File: config.mk
export PLATFORM = asap7
export DESIGN_NAME = execute_flat
export DESIGN_NICKNAME = d
export VERILOG_FILES = /design/src/rtl/lc3_pkg.sv /design/src/rtl/execute_if.sv /design/src/rtl/lc3_alu.sv /design/src/rtl/execute.sv /design/src/flat_wrapper.sv
export SDC_FILE = /design/constraint.sdc
export NUM_CORES = 1
export LEC_CHECK = 0
export ABC_AREA = 1
export BUFFER_PORTS_ARGS = -buffer_cell BUFx2_ASAP7_75t_R
export CAP_MARGIN = 15
export CORE_MARGIN = 1.5
export CORE_UTILIZATION = 41
export CORNER = BC
export DETAILED_ROUTE_END_ITERATION = 8
export PLACE_DENSITY = 0.72
export REMOVE_ABC_BUFFERS = 1
export SLEW_MARGIN = 20
export SYNTH_ARGS = -nofsm -noshare
export SYNTH_HDL_FRONTEND = slang
export SYNTH_HIERARCHICAL = 1
export SYNTH_MINIMUM_KEEP_SIZE = 0
export SYNTH_SLANG_ARGS = --single-unit
export TNS_END_PERCENT = 50
File: constraint.sdc
# times in ps, capacitances in fF
create_clock -name clock -period 360 [get_ports clock]
set_clock_uncertainty 20 [all_clocks]
set_input_delay 72 -clock clock [delete_from_list [all_inputs] [get_ports clock]]
set_output_delay 72 -clock clock [all_outputs]
set_load 1 [all_outputs]
File: src/rtl/lc3_pkg.sv
// Shared LC-3 execute-stage definitions: opcodes, E_Control field layout,
// ALU/offset encodings and the sign-extension / opcode-class helpers.
package lc3_pkg;

    localparam logic [3:0] OP_BR  = 4'b0000;
    localparam logic [3:0] OP_ADD = 4'b0001;
    localparam logic [3:0] OP_LD  = 4'b0010;
    localparam logic [3:0] OP_ST  = 4'b0011;
    localparam logic [3:0] OP_AND = 4'b0101;
    localparam logic [3:0] OP_LDR = 4'b0110;
    localparam logic [3:0] OP_STR = 4'b0111;
    localparam logic [3:0] OP_NOT = 4'b1001;
    localparam logic [3:0] OP_LDI = 4'b1010;
    localparam logic [3:0] OP_STI = 4'b1011;
    localparam logic [3:0] OP_JMP = 4'b1100;
    localparam logic [3:0] OP_LEA = 4'b1110;

    // E_Control = {alu_control[1:0], pcselect1[1:0], pcselect2, op2select}
    localparam int ECTL_ALU_HI  = 5;
    localparam int ECTL_ALU_LO  = 4;
    localparam int ECTL_PCS1_HI = 3;
    localparam int ECTL_PCS1_LO = 2;
    localparam int ECTL_PCSEL2  = 1;
    localparam int ECTL_OP2SEL  = 0;

    typedef enum logic [1:0] {
        ALU_ADD  = 2'b00,
        ALU_AND  = 2'b01,
        ALU_NOT  = 2'b10,
        ALU_RSVD = 2'b11
    } alu_op_t;

    typedef enum logic [1:0] {
        PCS_OFF11 = 2'b00,
        PCS_OFF9  = 2'b01,
        PCS_OFF6  = 2'b10,
        PCS_ZERO  = 2'b11
    } pcsel1_t;

    function automatic logic [15:0] sext5(input logic [4:0] v);
        return {{11{v[4]}}, v};
    endfunction

    function automatic logic [15:0] sext6(input logic [5:0] v);
        return {{10{v[5]}}, v};
    endfunction

    function automatic logic [15:0] sext9(input logic [8:0] v);
        return {{7{v[8]}}, v};
    endfunction

    function automatic logic [15:0] sext11(input logic [10:0] v);
        return {{5{v[10]}}, v};
    endfunction

    function automatic logic is_alu_op(input logic [3:0] op);
        return (op == OP_ADD) || (op == OP_AND) || (op == OP_NOT);
    endfunction

    function automatic logic writes_dr(input logic [3:0] op);
        return is_alu_op(op) || (op == OP_LD) || (op == OP_LDR) ||
               (op == OP_LDI) || (op == OP_LEA);
    endfunction

    function automatic logic is_store(input logic [3:0] op);
        return (op == OP_ST) || (op == OP_STR) || (op == OP_STI);
    endfunction

    // JMP is an unconditional taken branch, so it presents an all-ones mask.
    function automatic logic [2:0] nzp_mask(input logic [3:0] op, input logic [2:0] cond);
        logic [2:0] m;
        m = 3'b000;
        if (op == OP_BR)
            m = cond;
        else if (op == OP_JMP)
            m = 3'b111;
        return m;
    endfunction

endpackage

File: src/rtl/execute_if.sv
// Decode-to-execute input bundle and execute-to-memaccess/writeback output bundle.
interface execute_if;

    // Flow control: the stage has no backpressure. When enable_execute is high
    // at a rising edge the inputs are consumed and results appear one cycle
    // later; when low the registered results hold (NZP clears).
    logic        enable_execute;
    logic [15:0] IR;
    logic [15:0] npc_in;
    logic [5:0]  E_Control;
    logic [1:0]  W_Control_in;
    logic        Mem_Control_in;
    logic [15:0] VSR1;
    logic [15:0] VSR2;
    logic        bypass_alu_1;
    logic        bypass_alu_2;
    logic        bypass_mem_1;
    logic        bypass_mem_2;
    logic [15:0] Mem_Bypass_Val;

    logic [2:0]  sr1;
    logic [2:0]  sr2;
    logic [15:0] aluout;
    logic [15:0] pcout;
    logic [2:0]  dr;
    logic [15:0] M_Data;
    logic [15:0] IR_Exec;
    logic [2:0]  NZP;
    logic [1:0]  W_Control_out;
    logic        Mem_Control_out;

    modport master (
        output enable_execute, IR, npc_in, E_Control, W_Control_in, Mem_Control_in,
               VSR1, VSR2, bypass_alu_1, bypass_alu_2, bypass_mem_1, bypass_mem_2,
               Mem_Bypass_Val,
        input  sr1, sr2, aluout, pcout, dr, M_Data, IR_Exec, NZP,
               W_Control_out, Mem_Control_out
    );

    modport slave (
        input  enable_execute, IR, npc_in, E_Control, W_Control_in, Mem_Control_in,
               VSR1, VSR2, bypass_alu_1, bypass_alu_2, bypass_mem_1, bypass_mem_2,
               Mem_Bypass_Val,
        output sr1, sr2, aluout, pcout, dr, M_Data, IR_Exec, NZP,
               W_Control_out, Mem_Control_out
    );

endinterface

File: src/rtl/lc3_alu.sv
// Combinational LC-3 ALU: ADD, AND, NOT(op1); the reserved encoding yields zero.
module lc3_alu
    import lc3_pkg::*;
(
    input  logic [15:0] i_op1,
    input  logic [15:0] i_op2,
    input  alu_op_t     i_alu_control,
    output logic [15:0] o_result
);

    always_comb begin
        o_result = '0;
        case (i_alu_control)
            ALU_ADD:  o_result = i_op1 + i_op2;
            ALU_AND:  o_result = i_op1 & i_op2;
            ALU_NOT:  o_result = ~i_op1;
            default:  o_result = '0;
        endcase
    end

endmodule

File: src/rtl/execute.sv
// LC-3 execute stage: operand bypass, ALU, effective-address adder and the
// registered results handed to memaccess/writeback (1-cycle latency).
module execute
    import lc3_pkg::*;
(
    input  logic       clock,
    input  logic       reset,
    execute_if.slave   bus
);

    logic [3:0]  w_opcode;
    logic [15:0] w_op1;
    logic [15:0] w_op2;
    logic [15:0] w_alu_b;
    logic [15:0] w_alu_result;
    logic [15:0] w_offset;
    logic [15:0] w_base;
    logic [15:0] w_addr;
    logic [2:0]  w_dr;
    logic [2:0]  w_nzp;
    alu_op_t     w_alu_ctl;
    pcsel1_t     w_pcsel1;

    logic [15:0] r_aluout;
    logic [15:0] r_pcout;
    logic [2:0]  r_dr;
    logic [15:0] r_m_data;
    logic [15:0] r_ir_exec;
    logic [2:0]  r_nzp;
    logic [1:0]  r_w_control;
    logic        r_mem_control;

    assign w_opcode  = bus.IR[15:12];
    assign w_alu_ctl = alu_op_t'(bus.E_Control[ECTL_ALU_HI:ECTL_ALU_LO]);
    assign w_pcsel1  = pcsel1_t'(bus.E_Control[ECTL_PCS1_HI:ECTL_PCS1_LO]);

    assign bus.sr1 = bus.IR[8:6];
    assign bus.sr2 = is_store(w_opcode) ? bus.IR[11:9] : bus.IR[2:0];

    // The ALU bypass carries the newer result, so it outranks the memory bypass.
    always_comb begin
        w_op1 = bus.VSR1;
        if (bus.bypass_alu_1)
            w_op1 = r_aluout;
        else if (bus.bypass_mem_1)
            w_op1 = bus.Mem_Bypass_Val;
    end

    always_comb begin
        w_op2 = bus.VSR2;
        if (bus.bypass_alu_2)
            w_op2 = r_aluout;
        else if (bus.bypass_mem_2)
            w_op2 = bus.Mem_Bypass_Val;
    end

    assign w_alu_b = bus.E_Control[ECTL_OP2SEL] ? w_op2 : sext5(bus.IR[4:0]);

    lc3_alu u_alu (
        .i_op1         (w_op1),
        .i_op2         (w_alu_b),
        .i_alu_control (w_alu_ctl),
        .o_result      (w_alu_result)
    );

    always_comb begin
        w_offset = '0;
        case (w_pcsel1)
            PCS_OFF11: w_offset = sext11(bus.IR[10:0]);
            PCS_OFF9:  w_offset = sext9(bus.IR[8:0]);
            PCS_OFF6:  w_offset = sext6(bus.IR[5:0]);
            default:   w_offset = '0;
        endcase
    end

    assign w_base = bus.E_Control[ECTL_PCSEL2] ? bus.npc_in : w_op1;
    // 16-bit modulo add: the carry out is intentionally dropped.
    assign w_addr = w_base + w_offset;
    assign w_dr   = writes_dr(w_opcode) ? bus.IR[11:9] : 3'b000;
    assign w_nzp  = nzp_mask(w_opcode, bus.IR[11:9]);

    always_ff @(posedge clock) begin
        if (reset) begin
            r_aluout      <= '0;
            r_pcout       <= '0;
            r_dr          <= '0;
            r_m_data      <= '0;
            r_ir_exec     <= '0;
            r_nzp         <= '0;
            r_w_control   <= '0;
            r_mem_control <= 1'b0;
        end else if (bus.enable_execute) begin
            r_aluout      <= is_alu_op(w_opcode) ? w_alu_result : w_addr;
            r_pcout       <= w_addr;
            r_dr          <= w_dr;
            r_m_data      <= w_op2;
            r_ir_exec     <= bus.IR;
            r_nzp         <= w_nzp;
            r_w_control   <= bus.W_Control_in;
            r_mem_control <= bus.Mem_Control_in;
        end else begin
            // A stalled stage must not let the controller see the same branch twice.
            r_nzp         <= 3'b000;
        end
    end

    assign bus.aluout          = r_aluout;
    assign bus.pcout           = r_pcout;
    assign bus.dr              = r_dr;
    assign bus.M_Data          = r_m_data;
    assign bus.IR_Exec         = r_ir_exec;
    assign bus.NZP             = r_nzp;
    assign bus.W_Control_out   = r_w_control;
    assign bus.Mem_Control_out = r_mem_control;

endmodule

File: src/flat_wrapper.sv
// flat-port wrapper written by rule: the top's interface ports become plain ports
module execute_flat import lc3_pkg::*;
  (clock, reset, bus_enable_execute, bus_IR, bus_npc_in, bus_E_Control, bus_W_Control_in, bus_Mem_Control_in, bus_VSR1, bus_VSR2, bus_bypass_alu_1, bus_bypass_alu_2, bus_bypass_mem_1, bus_bypass_mem_2, bus_Mem_Bypass_Val, bus_sr1, bus_sr2, bus_aluout, bus_pcout, bus_dr, bus_M_Data, bus_IR_Exec, bus_NZP, bus_W_Control_out, bus_Mem_Control_out);
  execute_if bus_i ();
  input  logic clock;
  input  logic reset;
  input wire logic [$bits(bus_i.enable_execute)-1:0] bus_enable_execute;
  input wire logic [$bits(bus_i.IR)-1:0] bus_IR;
  input wire logic [$bits(bus_i.npc_in)-1:0] bus_npc_in;
  input wire logic [$bits(bus_i.E_Control)-1:0] bus_E_Control;
  input wire logic [$bits(bus_i.W_Control_in)-1:0] bus_W_Control_in;
  input wire logic [$bits(bus_i.Mem_Control_in)-1:0] bus_Mem_Control_in;
  input wire logic [$bits(bus_i.VSR1)-1:0] bus_VSR1;
  input wire logic [$bits(bus_i.VSR2)-1:0] bus_VSR2;
  input wire logic [$bits(bus_i.bypass_alu_1)-1:0] bus_bypass_alu_1;
  input wire logic [$bits(bus_i.bypass_alu_2)-1:0] bus_bypass_alu_2;
  input wire logic [$bits(bus_i.bypass_mem_1)-1:0] bus_bypass_mem_1;
  input wire logic [$bits(bus_i.bypass_mem_2)-1:0] bus_bypass_mem_2;
  input wire logic [$bits(bus_i.Mem_Bypass_Val)-1:0] bus_Mem_Bypass_Val;
  output wire logic [$bits(bus_i.sr1)-1:0] bus_sr1;
  output wire logic [$bits(bus_i.sr2)-1:0] bus_sr2;
  output wire logic [$bits(bus_i.aluout)-1:0] bus_aluout;
  output wire logic [$bits(bus_i.pcout)-1:0] bus_pcout;
  output wire logic [$bits(bus_i.dr)-1:0] bus_dr;
  output wire logic [$bits(bus_i.M_Data)-1:0] bus_M_Data;
  output wire logic [$bits(bus_i.IR_Exec)-1:0] bus_IR_Exec;
  output wire logic [$bits(bus_i.NZP)-1:0] bus_NZP;
  output wire logic [$bits(bus_i.W_Control_out)-1:0] bus_W_Control_out;
  output wire logic [$bits(bus_i.Mem_Control_out)-1:0] bus_Mem_Control_out;
  assign bus_i.enable_execute = bus_enable_execute;
  assign bus_i.IR = bus_IR;
  assign bus_i.npc_in = bus_npc_in;
  assign bus_i.E_Control = bus_E_Control;
  assign bus_i.W_Control_in = bus_W_Control_in;
  assign bus_i.Mem_Control_in = bus_Mem_Control_in;
  assign bus_i.VSR1 = bus_VSR1;
  assign bus_i.VSR2 = bus_VSR2;
  assign bus_i.bypass_alu_1 = bus_bypass_alu_1;
  assign bus_i.bypass_alu_2 = bus_bypass_alu_2;
  assign bus_i.bypass_mem_1 = bus_bypass_mem_1;
  assign bus_i.bypass_mem_2 = bus_bypass_mem_2;
  assign bus_i.Mem_Bypass_Val = bus_Mem_Bypass_Val;
  assign bus_sr1 = bus_i.sr1;
  assign bus_sr2 = bus_i.sr2;
  assign bus_aluout = bus_i.aluout;
  assign bus_pcout = bus_i.pcout;
  assign bus_dr = bus_i.dr;
  assign bus_M_Data = bus_i.M_Data;
  assign bus_IR_Exec = bus_i.IR_Exec;
  assign bus_NZP = bus_i.NZP;
  assign bus_W_Control_out = bus_i.W_Control_out;
  assign bus_Mem_Control_out = bus_i.Mem_Control_out;
  execute u_core (.clock(clock), .reset(reset), .bus(bus_i));
endmodule
-- Word level (Yosys, flattened, before mapping)
Cells that the tools add are included.
- $add $sub $neg: 2
- eq/ne operators: 15
- mux-type cells: 13
- bitwise gates (word level): 3
- reductions and logical operators: 12
- operators with widths (kind ; number):
    two-way mux 16 bit ; 7
    one-hot mux 16 bit (3 select lines) ; 2
    adder 16 bit ; 2
    == test 4 bit, second input constant ; 5
    bitwise AND 16 bit ; 1
    inverter 16 bit ; 1
    == test 4 x 3 -> 1 bit, second input constant ; 3
    two-way mux 3 bit ; 4
    == test 4 x 2 -> 1 bit, second input constant ; 2
    logical OR 1 bit ; 8
    == test 2 x 1 -> 1 bit, second input constant ; 2
    == test 2 bit, second input constant ; 2
    == test 4 x 1 -> 1 bit, second input constant ; 1
    logical NOT 2 bit ; 2
    logical NOT 4 bit ; 1
    OR reduction 2 bit ; 1
    inverter 1 bit ; 1
- bits in registers: 73
- input port bits: 96
- output and inout bits: 79
- word-level logic and storage cells: 53

-- Longest topological paths before layout
Gate-level depths: netlist (run 1).
- word-level depth: 8
- gate-level depth with buffers: 20
- depth with buffers taken out: 18

-- Cells and area by module
Netlist (run 1), hierarchy kept.
- by module, submodules not included (module ; instances ; cells an instance ; area an instance (µm²) ; seq. area each (µm²)):
    execute ; 1 ; 802 ; 89.886 ; 21.287
    lc3_alu ; 1 ; 218 ; 22.337 ; 0.000

-- Worst setup path before layout (run 1)
Ideal clock, no wire load.
- path type: input -> register
- start point: input bus_bypass_mem_2
- end point: register u_core.r_aluout[8], in the netlist u_core/bus.aluout[8]
- library setup time: 13.9 ps
- data arrival time: 372.6 ps
- data required time: 326.1 ps
- path slack: -46.4 ps
- cell stages on the path: 17
- path buffers: 2
- cells stage by stage: BUFx2 INVx1 BUFx2 NAND2x1 AOI22x1 AO21x1 NAND2x1 INVx1 FAx1 NOR3x1 NOR2x1 OAI21x1 XOR2x2 AO21x1 OAI21x1 AO21x1 AOI21x1
- cells in the longest elaborated chain, start to end: 6
- elaborated cells between the ends (all ways): 7
- classes of those cells: add/sub: 1; mux: 5; bitwise: 1
- RTL lines (element ; RTL line ; text):
    from (decl) ; flat_wrapper.sv:18 ; input wire logic [$bits(bus_i.bypass_mem_2)-1:0] bus_bypass_mem_2;
    two-way mux 16 bit ; execute.sv:53 ; else if (bus.bypass_mem_2)
    two-way mux 16 bit ; execute.sv:51 ; if (bus.bypass_alu_2)
    two-way mux 16 bit ; execute.sv:57 ; assign w_alu_b = bus.E_Control[ECTL_OP2SEL] ? w_op2 : sext5(bus.IR[4:0]);
    named net u_core.w_alu_b[0] ; execute.sv:14 ; logic [15:0] w_alu_b;
    adder 16 bit ; lc3_alu.sv:14 ; ALU_ADD: o_result = i_op1 + i_op2;
    one-hot mux 16 bit (3 select lines) ; lc3_alu.sv:13 ; case (i_alu_control)
    named net u_core.w_alu_result[8] ; execute.sv:15 ; logic [15:0] w_alu_result;
    two-way mux 16 bit ; execute.sv:93 ; r_aluout <= is_alu_op(w_opcode) ? w_alu_result : w_addr;
    to (signal assigned) ; execute.sv:93 ;
    to (decl) ; execute.sv:24 ; logic [15:0] r_aluout;
The timed path passes the listed nets, and every way through them passes these cells.
A chain may end at the register's enable or synchronous reset.

-- Final worst setup path (run 1)
- start point: input bus_bypass_mem_2
- end point: register u_core.r_aluout[11], in the netlist u_core/bus.aluout[11]
The elaborated chain is that of the path after synthesis.

==> impl_metrics.json, run 1 <==
{
  "track_usage_pct": 8.970,
  "n_antenna_cell": 0,
  "yosysMostFrequentCell": "INVx1",
  "finalHoldViolations": 0,
  "r2r_start": "u_core/bus.aluout[0]",
  "crit_cells": 19,
  "start_util_pct": 41.92,
  "yosys-top-cells-area": "DFFHQNx1, AOI21x1, OA21x2",
  "rsz0062_at_grt": "no",
  "critPathMaxStageDelay_ps": 35,
  "vias_per_cell": 6.766,
  "dr_wl_m3_um": 1370,
  "cts_root_buf": "BUFx4",
  "powerDensity_nw_per_um2": 9968,
  "wl_m2_um": 1140,
  "die_y_um": 19.54,
  "async_flop_share_pct": 0,
  "nets": 1320,
  "io_pins": 175,
  "required_ps": 374,
  "crit_fanout": 14,
  "grt_pass1_wl_um": 4454,
  "drc_errors": 0,
  "fin_crit_sh_pct": 89.85,
  "fin_crit_ps": 323.5,
  "syn_inst": 1020,
  "cp_num_buf_inv": 5,
  "fmax_mhz": 3092,
  "cts_tree": "done",
  "setup_viol": 0,
  "start_kind": "input port",
  "clkLatencyLatePin_ps": 51,
  "intPower_uw": 776.8,
  "dp_hpwl_um": 2338,
  "clock_sinks": 73,
  "final_max_slew_viol_count": 0,
  "die_x_um": 19.54,
  "power.switching_uw": 545.4,
  "grt_pass1_vias": 8609,
  "r2r_slack_ps": 61,
  "seqPwrFrac_pct": 26.8,
  "drtAntennaViolNets": 0,
  "synth-seq-cells": 73,
  "setup_tns_ps": 0,
  "drive_gt1_share_pct": 41.32,
  "cts_made_buffers": 9,
  "dr.pass1.iters": 4,
  "clockBufferDepth": 2,
  "worstMarginPinSlew_ps": 121.0,
  "endpoint": "u_core/bus.aluout[11]",
  "overflow": 0,
  "cp-end-kind": "flip-flop",
  "p_total_uw": 1322,
  "syn2layout_area_growth_pct": 18.20,
  "dieArea_um2": 382.0,
  "ys_seq_area_share_pct": 18.97,
  "wirelength_um": 2879,
  "power.leakage_uw": 0.08080,
  "crit_start": "bus_bypass_mem_2",
  "power_frac_comb_pct": 53.8,
  "crit_chain": "BUFx2 > INVx1 > BUFx6f > NAND2x1 > AOI22x1 > INVx1 > OA21x2 > INVx1 > XNOR2x2 > NOR2x2 > NAND2x1 > NOR2x2 > OAI21x1 > NAND2x1 > OAI21x1 > OAI21x1 > OA21x2 > OAI21x1 > AOI21x1",
  "crit_slowest_cell": "XNOR2x2",
  "cp_data_arrival_time_ps": 338,
  "ys_warn_count": 34,
  "htreeDepth": 3,
  "core.rowCount": 60,
  "cts_resized": 0,
  "wl_m4_um": 258,
  "reg2reg_to": "u_core/bus.aluout[10]",
  "wl_per_cell_um": 2.137,
  "core_um2": 267.7,
  "synth_top_area_cell": "DFFHQNx1",
  "ys.flop_type": "DFFHQNx1",
  "synth_top_area_share_pct": 18.97,
  "dr.first_iter.drc_count": 139,
  "hp-class": "input port to flip-flop",
  "critPathKind": "input port to flip-flop",
  "routabilityCongestion": 0.6113,
  "crit_top_cell": "OAI21x1",
  "synth_common_cells": "INVx1, AOI21x1, NAND2x1",
  "synthesis.area_um2": 112.2,
  "synth_cell_types": 39,
  "switching_share_pct": 41.25,
  "critical-path-top-delay-family": "compound AO/OA/AOI/OAI gates",
  "vias": 9114,
  "numPortBuffers": 174,
  "relSlewSlack_pct": 62.18,
  "cts.clk_slew.worst_paths_ps": 23,
  "clockPowerShare_pct": 19.4,
  "syn_area_per_cell_um2": 0.1100,
  "status": "complete, no violations",
  "postCtsSetupBuffers": 0,
  "fill_cells": 1443,
  "cts_hold_buf": 0,
  "irDropWorstVdd_v": 0.004594,
  "ff2ff_path_depth": 13,
  "grt_max_degree": 71,
  "maxCapViolCount": 0
}
## worst min path at each step
stage	start	endpoint	slack (ps)	cells after the start
after floorplan	u_core/bus.pcout[0]	u_core/bus.pcout[0]	24	2
after global placement	u_core/bus.pcout[3]	u_core/bus.pcout[3]	25	2
after detailed placement	u_core/bus.pcout[8]	u_core/bus.pcout[8]	25	2
after CTS	bus_W_Control_in[1]	u_core/bus.W_Control_out[1]	11	2
after global routing	bus_W_Control_in[0]	u_core/bus.W_Control_out[0]	10	2
final	bus_W_Control_in[1]	u_core/bus.W_Control_out[1]	13	2
## area by class of cell
| type | count | area, um2 | area share, % |
|---|---|---|---|
| multi-input combinational | 718 | 78.37 | 59.08 |
| clock inverter | 5 | 0.7290 | 0.5496 |
| timing repair buffer | 245 | 19.42 | 14.64 |
| sequential | 73 | 21.29 | 16.05 |
| inverter | 175 | 7.873 | 5.935 |
| clock buffer | 11 | 1.473 | 1.110 |
| tap | 120 | 3.499 | 2.638 |
## layer usage
layer / share of wire (%) / global-route usage, % / up-vias
M1: - / - / 3672
M2: 40 / 20.51 / 4887
M3: 48 / 17.98 / 454
M4: 9.0 / 2.759 / 101
M5: 3.8 / 2.343 / 0
M6: 0 / 0 / 0
M7: 0 / 0 / -
## layout by cell type, fill, tap and decap left out, types with 3 or more instances in the layout
cell and instances:
AND2x2 51, AO21x1 46, AO22x1 3, AOI21x1 121
AOI22x1 19, BUFx2 174, BUFx3 62, BUFx4 9
BUFx6f 9, DFFHQNx1 73, INVx1 167, INVx2 6
NAND2x1 119, NAND2x2 8, NAND3x1 5, NOR2x1 74
NOR2x2 5, OA21x2 104, OA22x2 6, OAI21x1 72
OAI22x1 8, OR5x1 3, XNOR2x2 22, XOR2x1 4
XOR2x2 35
## cell families after synthesis
kind of cell	after synthesis	synth area share (%)
AO/OA/AOI/OAI	384	38.38
XOR/XNOR	61	8.770
adder cells (fa/ha/maj)	3	0.4807
buffers and inverters	229	11.20
flip-flops	73	18.97
AND/OR/NAND/NOR	270	22.20
## registers in the layout, summed over array words and instances, names as in the netlist
name,flops
u_core/bus.IR_Exec,16
u_core/bus.W_Control_out,2
u_core/bus.Mem_Control_out,1
u_core/bus.M_Data,16
u_core/bus.dr,3
u_core/bus.aluout,16
u_core/bus.pcout,16
u_core/bus.NZP,3
## worst reg2reg max path, stage by stage, from the launching register on
cell	delay (ps)
DFFHQNx1	46
AND2x2	18
AOI21x1	13
AOI21x1	16
NOR2x1	17
FAx1	29
AOI21x1	11
INVx1	10
AOI21x1	19
AOI21x1	22
OAI21x1	13
XOR2x1	23
AO21x1	21
AOI21x1	9
## power by group through the flow
| stage | logic [uW] | clock network (uW) | registers [uW] |
|---|---|---|---|
| floorplan | 530 | 0 | 364 |
| global placement | 706 | 0 | 366 |
| detailed placement | 710 | 0 | 366 |
| CTS | 712 | 259 | 355 |
| global route | 741 | 268 | 356 |
| finish | 711 | 257 | 355 |
## through the flow
step / hold slack [ps] / instances / cell area [um2] / setup slack (ps) / util (%)
4_1_cts: 10.81 / 1347 / 132.6 / 39.36 / 49.55
6_report: 13.28 / 1347 / 132.6 / 36.55 / 49.55
3_3_place_gp: 25.33 / 1331 / 130.4 / -6.601 / 48.73
3_5_place_dp: 25.44 / 1331 / 130.4 / -10.40 / 48.73
5_1_grt: 9.633 / 1347 / 132.6 / 30.04 / 49.55
2_1_floorplan: 23.99 / 966 / 107.5 / -19.21 / -
No activity file was read; power rests on OpenSTA's default activity.
==> run 2: changes to the inputs <==
--- a/config.mk
+++ b/config.mk
@@ -5,7 +5,7 @@
 export SDC_FILE = /design/constraint.sdc
 export NUM_CORES = 1
 export LEC_CHECK = 0
-export ABC_AREA = 1
+export ABC_AREA = 0
 export BUFFER_PORTS_ARGS = -buffer_cell BUFx2_ASAP7_75t_R
 export CAP_MARGIN = 15
 export CORE_MARGIN = 1.5
==> impl_metrics.json, run 2 <==
{
  "status": "complete, no violations",
  "rsz0062_at_grt": "no",
  "vias_per_cell": 7.199,
  "ys.flop_type": "DFFHQNx1",
  "overflow": 0,
  "fill_cells": 1427,
  "start_kind": "input port",
  "required_ps": 382,
  "syn2layout_area_growth_pct": 25.73,
  "place_ws_ps": -50.85,
  "drc_errors": 0,
  "finalHoldViolations": 0,
  "n_antenna_cell": 0,
  "vias": 10190,
  "synthesis.area_um2": 111.4,
  "wl_per_cell_um": 2.305,
  "cts.clk_slew.worst_paths_ps": 23,
  "grt_max_degree": 53,
  "start_util_pct": 41.75,
  "cp_data_arrival_time_ps": 379,
  "wl_m2_um": 1280,
  "async_flop_share_pct": 0,
  "cts_root_buf": "BUFx4",
  "hold_depth": 3,
  "irDropWorstVdd_v": 0.003591,
  "synth-seq-cells": 73,
  "core.rowCount": 60,
  "r2r_start": "u_core/bus.aluout[0]",
  "synth_cell_types": 50,
  "p_total_uw": 1364,
  "synth_common_cells": "INVx1, NAND2x1, AO21x1",
  "dieArea_um2": 379.6,
  "synth_top_area_share_pct": 19.11,
  "yosys-top-cells-area": "DFFHQNx1, NAND2x1, OA211x2",
  "numPortBuffers": 174,
  "drtAntennaViolNets": 0,
  "cp-end-kind": "flip-flop",
  "finalNonFillerCells": 1415,
  "grt_pass1_wl_um": 4891,
  "fin_crit_sh_pct": 99.32,
  "relSlewSlack_pct": 53.74,
  "clock_sinks": 73,
  "dr.first_iter.drc_count": 206,
  "whs_ps": 16.66,
  "clkLatencyLatePin_ps": 50,
  "track_usage_pct": 9.964,
  "ff2ff_path_depth": 16,
  "final_max_slew_viol_count": 0,
  "dr.pass1.iters": 5,
  "critPathKind": "input port to flip-flop",
  "fmax_mhz": 2797,
  "wirelength_um": 3261,
  "dp_cells": 1398,
  "finalWorstSetupSlack_ps": 2.430,
  "cts_made_buffers": 9,
  "multi_input_area_um2": 78.24,
  "final_common_cell": "BUFx2",
  "syn_inst": 999,
  "io_pins": 175,
  "ys_warn_count": 34,
  "dr_wl_m3_um": 1519,
  "die_y_um": 19.48,
  "clockBufferDepth": 2,
  "dp_hpwl_um": 2650,
  "synth_top_area_cell": "DFFHQNx1",
  "nets": 1388,
  "final_cell_mix": "BUFx2, BUFx3, INVx1",
  "wl_m4_um": 375,
  "setup_viol": 0,
  "ys_seq_area_share_pct": 19.11,
  "cts_tree": "done",
  "htreeDepth": 3,
  "core_um2": 266.8,
  "routabilityCongestion": 0.6008,
  "power.leakage_uw": 0.09177,
  "crit_start": "bus_bypass_mem_2",
  "die_x_um": 19.48,
  "holdCritStartpoint": "bus_IR[9]",
  "yosysMostFrequentCell": "INVx1",
  "fin_crit_ps": 357.6,
  "maxCapViolCount": 0,
  "powerDensity_nw_per_um2": 9737,
  "regArea_um2": 21.29,
  "drive_gt1_share_pct": 52.66,
  "final_util_pct": 52.50,
  "crit_fanout": 9,
  "grt_pass1_vias": 9218,
  "worstMarginPinSlew_ps": 148.0,
  "syn_area_per_cell_um2": 0.1115,
  "hp-class": "input port to flip-flop"
}
## run 2: final cells by class
| cell class | count | area share [%] |
|---|---|---|
| multi-input cells | 721 | 55.86 |
| repair buffers | 345 | 20.53 |
| flip-flops and latches | 73 | 15.20 |
| inverters | 140 | 4.424 |
| well taps | 120 | 2.498 |
| clock inverters | 7 | 0.8431 |
| clock buffers | 9 | 0.6558 |
## run 2: logic make-up after synthesis
family                     after synthesis  share of synthesized area (%)
and+or+nand+nor                        335                          27.63
AOI/OAI and AO/OA                      319                          33.28
buffers and inverters                  205                          10.71
DFF                                     73                          19.11
xor gates and xnor gates                46                          6.675
adders and majority gates               21                          2.604
## run 2: worst paths after layout
path,slack (ps),end
hold / removal,17,u_core/bus.dr[0]
setup / recovery,2,u_core/bus.aluout[15]
setup reg to reg,10,u_core/bus.aluout[12]
hold reg to reg,22,u_core/bus.pcout[9]
## run 2: critical path: stages
cell     delay (ps)
BUFx2            19
BUFx6f           18
BUFx6f           14
AND2x2           13
AO21x1           16
OA21x2           19
AO21x1           19
XOR2x2           26
AND4x1           30
NAND3x1           9
OR3x1            27
NAND2x1          15
AO33x2           25
OR3x1            13
AND4x1           21
AO221x1          15
## run 2: repair_timing
action / 4_1_cts / 5_1_grt
setup endpoints to repair: 0 / 5
hold buffers: 0 / 0
resized for setup: 0 / 4
setup buffers: 0 / 1
## run 2: layer usage
metal / track usage, % / up-vias / share of wire, %
M1: - / 3992 / -
M2: 23.27 / 5414 / 39
M3: 19.66 / 703 / 47
M4: 3.488 / 78 / 11
M5: 2.007 / 0 / 2.6
M6: 0 / 0 / 0
M7: 0 / - / 0
## run 2: through the flow
| stage | setup TNS [ps] | cell area, um2 |
|---|---|---|
| after floorplan | -313.1 | 105.6 |
| after global placement | -539.7 | 137.8 |
| final | 0 | 140.1 |
| after global routing | 0 | 140.1 |
| after detailed placement | -590.8 | 137.8 |
| after CTS | 0 | 139.9 |
## run 2: power by group
part | internal (uW) | switching, uW | total (uW)
registers | 342 | 24.4 | 366
logic | 417 | 355 | 772
clock network | 77.7 | 148 | 226
total | 836 | 528 | 1360
==> run 3: changes to the inputs <==
--- a/config.mk
+++ b/config.mk
@@ -12,7 +12,8 @@
 export CORE_UTILIZATION = 41
 export CORNER = BC
 export DETAILED_ROUTE_END_ITERATION = 8
-export PLACE_DENSITY = 0.72
+export GPL_TIMING_DRIVEN = 0
+export PLACE_DENSITY = 0.76
 export REMOVE_ABC_BUFFERS = 1
 export SLEW_MARGIN = 20
 export SYNTH_ARGS = -nofsm -noshare
==> impl_metrics.json, run 3 (synthesis gave the netlist of run 2 again) <==
{
  "die_y_um": 19.48,
  "htreeDepth": 3,
  "drtAntennaViolNets": 0,
  "maxCapViolCount": 0,
  "numPortBuffers": 174,
  "cp_data_arrival_time_ps": 375,
  "final_max_slew_viol_count": 0,
  "syn2layout_area_growth_pct": 14.58,
  "fill_cells": 1428,
  "n_antenna_cell": 0,
  "dp_hpwl_um": 2316,
  "crit_slowest_cell": "AO211x2",
  "wl_per_cell_um": 2.374,
  "cts_made_buffers": 9,
  "dp_cells": 1230,
  "fin_crit_sh_pct": 98.93,
  "vias_per_cell": 7.469,
  "grt_pass1_wl_um": 4491,
  "track_usage_pct": 9.061,
  "start_util_pct": 41.75,
  "worstMarginPinSlew_ps": 180.5,
  "grt_max_degree": 63,
  "place_ws_ps": -148.7,
  "grt_pass1_vias": 8392,
  "critPathMaxStageDelay_ps": 27,
  "critical-path-top-delay-family": "compound AO/OA/AOI/OAI gates",
  "relSlewSlack_pct": 43.59,
  "dieArea_um2": 379.6,
  "io_pins": 175,
  "fin_crit_ps": 356.2,
  "clkLatencyLatePin_ps": 50,
  "wirelength_um": 2991,
  "crit_top_cell": "AND4x1",
  "cts_hold_buf": 0,
  "whs_ps": 15.52,
  "clockBufferDepth": 2,
  "powerDensity_nw_per_um2": 10080,
  "cts_root_buf": "BUFx4",
  "irDropWorstVdd_v": 0.005098,
  "dr.pass1.iters": 4,
  "setup_viol": 0,
  "final_common_cell": "BUFx2",
  "cp_num_buf_inv": 2,
  "fmax_mhz": 2808,
  "p_total_uw": 1287,
  "die_x_um": 19.48,
  "status": "complete, no violations",
  "required_ps": 379,
  "power.leakage_uw": 0.08192,
  "crit_chain": "BUFx6f > INVx8 > AO21x1 > OA21x2 > AND2x4 > FAx1 > MAJx2 > AO211x2 > AND3x4 > OA31x2 > AND4x1 > OR4x1 > AND4x1 > AO221x1",
  "vias": 9411,
  "drc_errors": 0,
  "cts.clk_slew.worst_paths_ps": 25,
  "core.rowCount": 60,
  "crit_fanout": 27,
  "final_cell_mix": "BUFx2, INVx1, NAND2x1",
  "core_um2": 266.8,
  "cts_tree": "done",
  "start_kind": "input port",
  "cp-end-kind": "flip-flop",
  "dr.first_iter.drc_count": 163,
  "finalWorstSetupSlack_ps": 3.847,
  "routabilityCongestion": 0.5699,
  "finalHoldViolations": 0,
  "hp-class": "input port to flip-flop",
  "drive_gt1_share_pct": 46.84,
  "dpl_cell_area_um2": 122.5,
  "nets": 1233,
  "overflow": 0,
  "finalNonFillerCells": 1260,
  "clock_sinks": 73,
  "critPathKind": "input port to flip-flop",
  "post-route-cell-area_um2": 127.6
}
==> run 3: routing by layer <==
metal	GRT usage [%]	vias to the layer above	wire length, um
M1	-	3683	-
M2	21.10	5071	1158
M3	17.57	583	1393
M4	4.064	74	377
M5	1.383	0	62
M6	0	0	0
M7	0	-	0
==> run 3: report_power, final <==
group	internal (uW)	switching, uW
Clock	111	142
Combinational	338	328
Sequential	342	25.6
Total	791	496
==> run 3: what timing repair did <==
item / in CTS / in global routing
setup buffers: 4 / 10
endpoints found under the hold margin: 0 / 0
resized for setup: 30 / 10
pin swaps: 0 / 6
endpoints found under the setup margin: 16 / 12
==> run 3: worst paths after layout <==
| check | from | to | slack [ps] | cells after the start |
|---|---|---|---|---|
| worst min-delay path | bus_IR[9] | u_core/bus.dr[0] | 16 | 3 |
| worst max register to register | u_core/bus.aluout[0] | u_core/bus.aluout[12] | 12 | 14 |
| worst max-delay path | bus_bypass_mem_1 | u_core/bus.aluout[14] | 4 | 14 |
| worst min register to register | u_core/bus.pcout[9] | u_core/bus.pcout[9] | 22 | 1 |
==> run 3: final cells by class <==
class	instances	area, um2	area share, %
timing repair buffer	190	15.08	11.81
inverter	140	6.401	5.014
sequential	73	21.29	16.68
clock buffer	10	1.356	1.062
tap	120	3.499	2.741
multi-input combinational	721	78.57	61.55
clock inverter	6	1.458	1.142
==> run 3: tightest hold or removal path, stage by stage <==
cell	delay, ps
BUFx2	13
AOI22x1	9
NOR2x1	7
==> run 3: metrics by stage <==
step | setup TNS (ps) | utilization [%]
3_3_place_gp | -7721 | 45.66
2_1_floorplan | -313.1 | -
3_5_place_dp | -1914 | 45.91
4_1_cts | 0 | 47.38
5_1_grt | -0.8743 | 47.84
6_report | 0 | 47.84
